===== src/rtl/bcd_request_scheduler.sv =====
// rtl/bcd_request_scheduler.sv - round-robin arbiter driving a polled binary-to-BCD converter peripheral
module bcd_request_scheduler #(
  parameter logic [4:0] ADDR_DATA   = 5'h04,
  parameter logic [4:0] ADDR_INIT   = 5'h0C,
  parameter logic [4:0] ADDR_DONE   = 5'h10,
  parameter logic [4:0] ADDR_RESULT = 5'h14,
  parameter logic [7:0] TIMEOUT     = 8'd255
) (
  input  logic        clock,
  input  logic        reset,
  input  logic [1:0]  req,
  input  logic [15:0] req_data0,
  input  logic [15:0] req_data1,
  output logic [1:0]  ack,
  output logic [31:0] result,
  output logic        error,
  output logic        busy,
  output logic        bus_chip_select,
  output logic [4:0]  bus_address,
  output logic        bus_read,
  output logic        bus_write,
  output logic [15:0] bus_data_out,
  input  logic [31:0] bus_data_in
);

  typedef enum logic [2:0] {
    IDLE, WR_DATA, WR_INIT, POLL_RD, POLL_CHK, RD_RESULT, CAPTURE, ACK
  } state_t;

  state_t      state, state_next;
  logic [15:0] operand_q;
  logic        grant_q;
  logic        last_grant_q;
  logic        grant_pick;
  logic [7:0]  poll_count_q;
  logic [31:0] result_q;
  logic        error_q;

  assign result = result_q;
  assign error  = error_q;

  always_ff @(posedge clock) begin
    if (reset) state <= IDLE;
    else       state <= state_next;
  end

  always_comb begin
    state_next      = state;
    ack             = 2'b00;
    busy            = (state != IDLE);
    bus_chip_select = 1'b0;
    bus_address     = 5'd0;
    bus_read        = 1'b0;
    bus_write       = 1'b0;
    bus_data_out    = 16'd0;
    // On a tie the requester that was not served last wins.
    if (req == 2'b11) grant_pick = ~last_grant_q;
    else              grant_pick = req[1];
    case (state)
      IDLE: begin
        if (|req) state_next = WR_DATA;
      end
      WR_DATA: begin
        bus_chip_select = 1'b1;
        bus_write       = 1'b1;
        bus_address     = ADDR_DATA;
        bus_data_out    = operand_q;
        state_next      = WR_INIT;
      end
      WR_INIT: begin
        bus_chip_select = 1'b1;
        bus_write       = 1'b1;
        bus_address     = ADDR_INIT;
        bus_data_out    = 16'h0001;
        state_next      = POLL_RD;
      end
      POLL_RD: begin
        bus_chip_select = 1'b1;
        bus_read        = 1'b1;
        bus_address     = ADDR_DONE;
        state_next      = POLL_CHK;
      end
      POLL_CHK: begin
        if (bus_data_in[0])              state_next = RD_RESULT;
        else if (poll_count_q < TIMEOUT) state_next = POLL_RD;
        else                             state_next = ACK;
      end
      RD_RESULT: begin
        bus_chip_select = 1'b1;
        bus_read        = 1'b1;
        bus_address     = ADDR_RESULT;
        state_next      = CAPTURE;
      end
      CAPTURE: state_next = ACK;
      ACK: begin
        ack        = grant_q ? 2'b10 : 2'b01;
        state_next = IDLE;
      end
      default: state_next = IDLE;
    endcase
  end

  always_ff @(posedge clock) begin
    if (reset) begin
      operand_q    <= 16'd0;
      grant_q      <= 1'b0;
      last_grant_q <= 1'b1;
      poll_count_q <= 8'd0;
      result_q     <= 32'd0;
      error_q      <= 1'b0;
    end else begin
      case (state)
        IDLE: begin
          if (|req) begin
            grant_q   <= grant_pick;
            operand_q <= grant_pick ? req_data1 : req_data0;
          end
        end
        WR_INIT: poll_count_q <= 8'd0;
        POLL_CHK: begin
          if (!bus_data_in[0]) begin
            if (poll_count_q < TIMEOUT) poll_count_q <= poll_count_q + 8'd1;
            else                        error_q      <= 1'b1;
          end
        end
        CAPTURE: begin
          result_q <= bus_data_in;
          error_q  <= 1'b0;
        end
        ACK: last_grant_q <= grant_q;
        default: ;
      endcase
    end
  end

endmodule


===== config.mk =====
export PLATFORM = asap7
export DESIGN_NAME = bcd_request_scheduler
export DESIGN_NICKNAME = d
export VERILOG_FILES = /design/src/rtl/bcd_request_scheduler.sv
export SDC_FILE = /design/constraint.sdc
export NUM_CORES = 1
export LEC_CHECK = 0
export BUFFER_PORTS_ARGS = -buffer_cell BUFx3_ASAP7_75t_R
export CAP_MARGIN = 40
export CORE_ASPECT_RATIO = 0.9
export CORE_MARGIN = 0.75
export CORE_UTILIZATION = 46
export CORNER = TC
export CTS_CLUSTER_DIAMETER = 5
export CTS_CLUSTER_SIZE = 40
export DETAILED_ROUTE_END_ITERATION = 10
export PLACE_DENSITY = 0.75
export SYNTH_ARGS = -nofsm -noshare
export SYNTH_HDL_FRONTEND = slang
export SYNTH_SLANG_ARGS = --single-unit

===== constraint.sdc =====
# times in ps, capacitances in fF
create_clock -name clock -period 630 [get_ports clock]
set_input_delay 0 -clock clock [delete_from_list [all_inputs] [get_ports clock]]
set_output_delay 0 -clock clock [all_outputs]
set_load 5 [all_outputs]

==> summary.md, run 1 <==
| Metric | Value |
|---|---|
| Design Power | around 0.00029 W |
| Worst-Margin Slew | about 180 ps |
| Final net count | roughly 690 |
| M4 Track Usage GR | under 10% |
| Yosys warning count | 1 |
| Die area | 131 sq um |
| Largest net degree at the start of global routing | 66 |
| Clk root buf | BUFx2 |
| Die X-Extent | 12 microns |
| CP arrival | between 400 and 500 ps |
| Max VDD drop | between 1500 and 2000 uV |
| Initial core utilization | between 40% and 50% |
| Most common cell in the netlist | OA211x2 |
| Setup TNS | 0 ps |
| M2 usage | 24.0% |
| Clock-pin slew on the worst setup and hold paths | approximately 41 ps |
| Clock power frac | between 30% and 40% |
| Critical path class | reg2reg |
| First-pass GRT wire length | approximately 1.9 mm |
| Routed Antenna Nets | 0 |
| HPWL Detailed | just under 700 microns |
| P_int | slightly below 0.0002 W |
| Post-CTS sizing | 0 |
| Dpl cell area | around 56 sq um |
| Slew margin rel. | roughly 43% |
| Vias | 4463 |
| Fin. Hold Viols | 0 |
| M3 Usage GRT | a little over a fifth |
| Num rows | 34 |
| M3 WL | a little under 600 microns |
| Final setup viols | 0 |
| Synth top area cells | DFFHQNx1 (40%), OA211x2 (19%), NAND2x1 (9.8%), INVx1 (4.6%), NOR2x1 (4.0%) |
| Layout cell share with drive strength beyond 1 | 61.7% |
| ANT cells | 0 |
| CTS H-tree lvls | 3 |
| FF+latch count, synth | a little over 60 |
| Max_cap viols | 0 |
| Core Util, Final | 72.3% |
| Max-slew violations | 0 |
| Skew final | 8.22 ps |
| Setup crit start kind | flip-flop |
| Clock Path Buffers | 2 |
| Register area share after synthesis | roughly two fifths |
| Psw | about 0.00009 W |
| Worst endpoint required time | 683 ps |
| Core footprint | between 90 and 100 sq um |
| Syn Inst Count | 369 |
| Share of the synthesized area in the top cell type | 39.6% |
| Leak Pwr | between 70 and 80 nW |
| Worst skew pair latency | between 60 and 70 ps |
| Final instance area | slightly below 70 sq um |
| TritonCTS clock tree | built |
| Finished Layout Cells | 697 |
| Cell taking the most area after synthesis | DFFHQNx1 |
| Fmax | between 2000 and 3000 MHz |
| Min Tclk post-route | between 300 and 400 ps |
| Vias in the first global route | roughly 4.2k |
| Logic gate share of total power | ~25% |
| Drt pass-1 iters | 4 |
| Area grow syn2layout | 52.2% |
| Status | finished clean |
| Tightest Hold Check Type | in2reg |
| Share of synthesized flip-flops with an asynchronous set or reset | 0% |
| Vias per cell | 6.40 |
| Ys flop type | DFFHQNx1 |
| Power Density | 4180 nW/um^2 |
| GRT Overall Usage | roughly 11% |
| Switching Share | approximately a third |
| Placer Congestion | between 0.5 and 0.6 |
| Die Y | 11.0 microns |
| Drt first-iter violations | between 100 and 150 |
| RSZ-0062 raised after global routing | no |
| Port Buffer Count | between 100 and 150 |
| M2 WL | 425 microns |
| M4 Routed Length | between 100 and 150 microns |
| Crit path capture type | flip-flop |
| Crit-path max FO | 50 |
| DRC | 0 |
| Mapped Area | ~46 sq um |
| Grt ovf | 0 |
| Sequential power share | ~45% |
| Placed cells | 532 |
| Final Cycle Share | around three fifths |
| Global route hottest layer | M2 |
| I/O pin cnt | 128 |
| Num CTS Buffers | 9 |
| Post-Route WL | about 1.2 mm |
| Most instantiated cells after synthesis | OA211x2 (75), DFFHQNx1 (62), NAND2x1 (51), INVx1 (48), BUFx2 (25) |
| Average routed wire per standard cell | roughly 1.7 microns |
| Netlist cell types | 24 |
| Mean post-synth cell area | between 0.1 and 0.15 sq um |
| Clock sinks | 62 |
[flip-flops by register name (all words and copies together), names as in the netlist]
register,count
poll_count_q,8
result,32
grant_q,1
operand_q,16
state,3
error,1
last_grant_q,1
[worst max-delay path: stages (launching register included)]
cell and delay [ps]:
DFFHQNx1 121, INVx1 39, OR3x1 37, BUFx3 35, BUFx24 41, NAND2x1 21
OA211x2 29, BUFx2 18
[cells by family (layout without fill, tap and decap cells)]
logic type,count (synthesis),after routing,share of synthesized area (%)
buffers and inverters,82,341,10.4
other,1,2,0.0958
AOI/OAI and AO/OA,111,111,27.3
DFF,62,62,39.6
and+or+nand+nor,113,113,22.6
[final timing paths]
kind / start / slack (ps) / endpoint / cells past startpoint
min: req_data1[8] / 5 / operand_q[8] / 4
max reg2reg: state[0] / 254 / result[25] / 7
max: state[0] / 254 / result[25] / 7
min reg2reg: poll_count_q[6] / 71 / poll_count_q[6] / 2
[stage by stage]
stage | setup slack, ps | hold WS [ps]
after floorplan | 388 | 13.4
after global placement | 287 | 34.4
after detailed placement | 283 | 34.6
after CTS | 256 | -24.7
after global routing | 239 | 0.277
final | 254 | 5.06
[cell type report]
type,count,area [sq um]
Clock buffer,10,1.09
Clock inverter,6,0.831
Fill cell,445,26.7
Inverter,49,2.16
Multi-Input combinational cell,224,22.8
Sequential cell,62,18.1
Tap cell,68,1.98
Tie cell,2,0.0875
Timing Repair Buffer,276,22.5
[repair_timing]
action	CTS	global route
setup buffers	0	0
setup endpoints to repair	0	0
hold buffers	111	36
hold endpoints to repair	58	15
[power groups by stage]
stage                     sequential, W  combinational [W]  clock [W]
after floorplan                0.000133          0.0000427          0
after global placement         0.000135          0.0000571          0
after detailed placement       0.000135          0.0000577          0
after CTS                      0.000130          0.0000667  0.0000888
after global routing           0.000130          0.0000750  0.0000931
final                          0.000130          0.0000722  0.0000884
[cell usage in the layout (no fill, tap or decap), types with 5 or more instances in the layout]
cell        n
NOR2x1     21
OR4x1       6
INVx1      48
BUFx2     156
OR2x2       8
OA211x2    75
OAI21x1    11
AND2x2      7
DFFHQNx1   62
AO21x1     19
AND3x1      5
NAND2x1    51
BUFx3     127
OR3x1       7
[layer usage]
metal	part of all wire (%)	vias to the layer above
M1	-	1765
M2	35	2255
M3	49	352
M4	10	91
M5	5.6	0
M6	0	0
M7	0	-
(Power assumes the default switching activity.)
==> run 2: changes to the inputs <==
Settings changed: ABC_AREA set to 1, PLACE_DENSITY 0.75 to 0.77.
Clock period 630 ps to 340 ps, I/O delays scaled along.
==> summary.md, run 2 <==
| Metric | Value |
|---|---|
| Status | finished clean |
| Netlist cell types | 30 (+25%) |
| Max_cap viols | 0 (unchanged) |
| Vias per cell | 5.92 (-7.5%) |
| Fmax | slightly above 3000 MHz |
| Initial core utilization | 47.7% (+0.20 points) |
| Leak Pwr | 79.9 nW (+9.8%) |
| Routed Antenna Nets | 0 (unchanged) |
| Post CTS Setup Buffer Count | 0 (unchanged) |
| CP arrival | 321 ps (-108 ps) |
| Min Tclk post-route | 321 ps |
| Skew final | 3.25 ps (-4.97 ps) |
| Port Buffer Count | 125 (unchanged) |
| Share of synthesized flip-flops with an asynchronous set or reset | 0% (unchanged) |
| Dpl cell area | 60.1 sq um (+7.0%) |
| Final net count | 761 (+10%) |
| Clock sinks | 62 (unchanged) |
| Clk root buf | BUFx4 |
| GRT Overall Usage | 10.7% (-0.15 points) |
| Clock Path Buffers | 2 (unchanged) |
| Setup crit start kind | flip-flop |
| Most frequent cells in the layout | BUFx2 (166), BUFx3 (130), OA21x2 (70) |
| Drt pass-1 iters | 4 (unchanged) |
| Yosys warning count | 1 (unchanged) |
| Die area | 139 sq um (+5.7%) |
| Cell taking the most area after synthesis | DFFHQNx1 |
| ANT cells | 0 (unchanged) |
| HPWL Detailed | 734 microns (+5.8%) |
| FF+latch count, synth | 62 (unchanged) |
| Area grow syn2layout | 53.0% |
| RSZ-0062 raised after global routing | no |
| Share of the synthesized area in the top cell type | 37.2% (-2.4 points) |
| Die Y | 11.3 microns (+2.8%) |
| Max VDD drop | 3620 uV (+94%) |
| Clock-pin slew on the worst setup and hold paths | 20 ps (-21 ps) |
| Final Cycle Share | between 90% and 100% |
| Worst path max stage delay | 89 ps (-32 ps) |
| Mapped Area | 48.7 sq um (+6.6%) |
| Critical path's slowest cell | DFFHQNx1 |
| Num CTS Buffers | 9 (unchanged) |
| Tightest Hold Check Type | in2reg |
| Vias | 4544 (+1.8%) |
| Slew margin rel. | 63.5% (+21 points) |
| Core Util, Final | 72.9% (+0.69 points) |
| Setup TNS | 0 ps (unchanged) |
| Syn Inst Count | 409 (+11%) |
| Mean post-synth cell area | 0.119 sq um (-3.8%) |
| Final setup margin | 19.4 ps (-235 ps) |
| Drt first-iter violations | 49 (-61%) |
| Die X-Extent | 12.3 microns (+2.8%) |
| Placer Congestion | 0.574 (+6.9%) |
| Max-slew violations | 0 (unchanged) |
| Critical path, cell by cell | NOR2x1 > AND2x2 > AO21x1 > OR3x1 > BUFx3 |
| Crit path capture type | primary output |
| Core footprint | 102 sq um (+6.1%) |
| Grt ovf | 0 (unchanged) |
| Average routed wire per standard cell | 1.59 microns (-8.3%) |
| Power Density | 7870 nW/um^2 (+88%) |
| Most instantiated cells after synthesis | OA21x2 (70), INVx1 (64), NAND2x1 (63), DFFHQNx1 (62), AOI21x1 (29) |
| Worst endpoint required time | 340 ps (-343 ps) |
| DRC | 0 (unchanged) |
| CTS H-tree lvls | 3 (unchanged) |
| Final instance area | 74.4 sq um (+7.1%) |
| Ys flop type | DFFHQNx1 |
| Most common cell in the netlist | OA21x2 |
| Layout cell share with drive strength beyond 1 | 58.5% (-3.1 points) |
| First-pass GRT wire length | 1.91 mm (+0.32%) |
| Largest net degree at the start of global routing | 37 (-44%) |
| TritonCTS clock tree | built |
| Most common cell after layout, fill and taps aside | BUFx2 |
| Critical path class | reg2out |
| Register area share after synthesis | 37.2% (-2.4 points) |
| Crit-path max FO | 7 (-86%) |
| Synth top area cells | DFFHQNx1 (37%), OA21x2 (15%), NAND2x1 (11%), AOI21x1 (7.0%), INVx1 (5.8%) |
| Num rows | 35 (+2.9%) |
| Final setup viols | 0 (unchanged) |
| I/O pin cnt | 128 (unchanged) |
| Worst-Margin Slew | 117 ps (-66.2 ps) |
| Vias in the first global route | 4328 (+3.2%) |
| DP Worst Slack | 53.3 ps (-230 ps) |
| Largest register FFs | 32 (unchanged) |
| Worst skew pair latency | 60 ps (-6 ps) |
| Fin. Hold Viols | 0 (unchanged) |
| Post-Route WL | 1.22 mm (+0.91%) |
run 2: timing repair:
action                                 in CTS  in global routing
gates resized for setup                     0                  1
setup endpoints to repair                   0                  1
endpoints found under the hold margin      57                 18
hold buffers                              123                 43
run 2: routing by layer:
layer	share of wire (%)	vias up	global-route usage [%]	wire length, microns
M7	0	-	0	0
M5	4.4	0	4.60	53
M1	-	1856	-	-
M2	35	2355	20.7	420
M6	0	0	0	0
M3	51	269	22.8	616
M4	10	64	3.80	127
run 2: worst paths after layout:
kind | startpoint | to | slack, ps | depth (start not counted)
worst max-delay path | state[0] | bus_chip_select | 19 | 5
worst min-delay path | reset | poll_count_q[1] | 2 | 3
worst max register to register | state[2] | operand_q[0] | 26 | 9
worst min register to register | poll_count_q[7] | poll_count_q[7] | 55 | 1
run 2: layout make-up:
cell class | instances | area [sq um]
Clock buffer | 15 | 2.20
Fill cell | 484 | 27.6
Inverter | 69 | 3.21
Multi-Input combinational cell | 251 | 25.0
Sequential cell | 62 | 18.1
Tap cell | 70 | 2.04
Tie cell | 2 | 0.0875
Timing Repair Buffer | 298 | 23.8
run 2: worst max-delay path: cells and delay by family (launching register included):
family / cells / cell delay [ps]
AND/OR/NAND/NOR: 3 / 115
buffers and inverters: 1 / 25
flip-flops: 1 / 89
AO/OA/AOI/OAI: 1 / 30
run 2: cells by family after synthesis:
family                 after synthesis  synth area share (%)
AO/OA/AOI/OAI                      127                  27.2
AND/OR/NAND/NOR                    121                  23.3
buffers and inverters               95                  11.3
flip-flops                          62                  37.2
XOR/XNOR                             3                 0.989
other                                1                0.0899
run 2: where the power goes:
part / internal (W) / switching (W)
clock network: 0.000124 / 0.0000769
registers: 0.000228 / 0.00000578
logic: 0.0000748 / 0.0000758
total: 0.000427 / 0.000158
run 2: metrics by stage:
stage | total power (W) | hold slack (ps) | std cells
finish | 0.000586 | 1.90 | 767
global route | 0.000601 | 2.13 | 767
CTS | 0.000575 | -24.4 | 724
detailed placement | 0.000359 | 26.1 | 586
global placement | 0.000358 | 26.0 | 586
floorplan | 0.000327 | 10.8 | 410
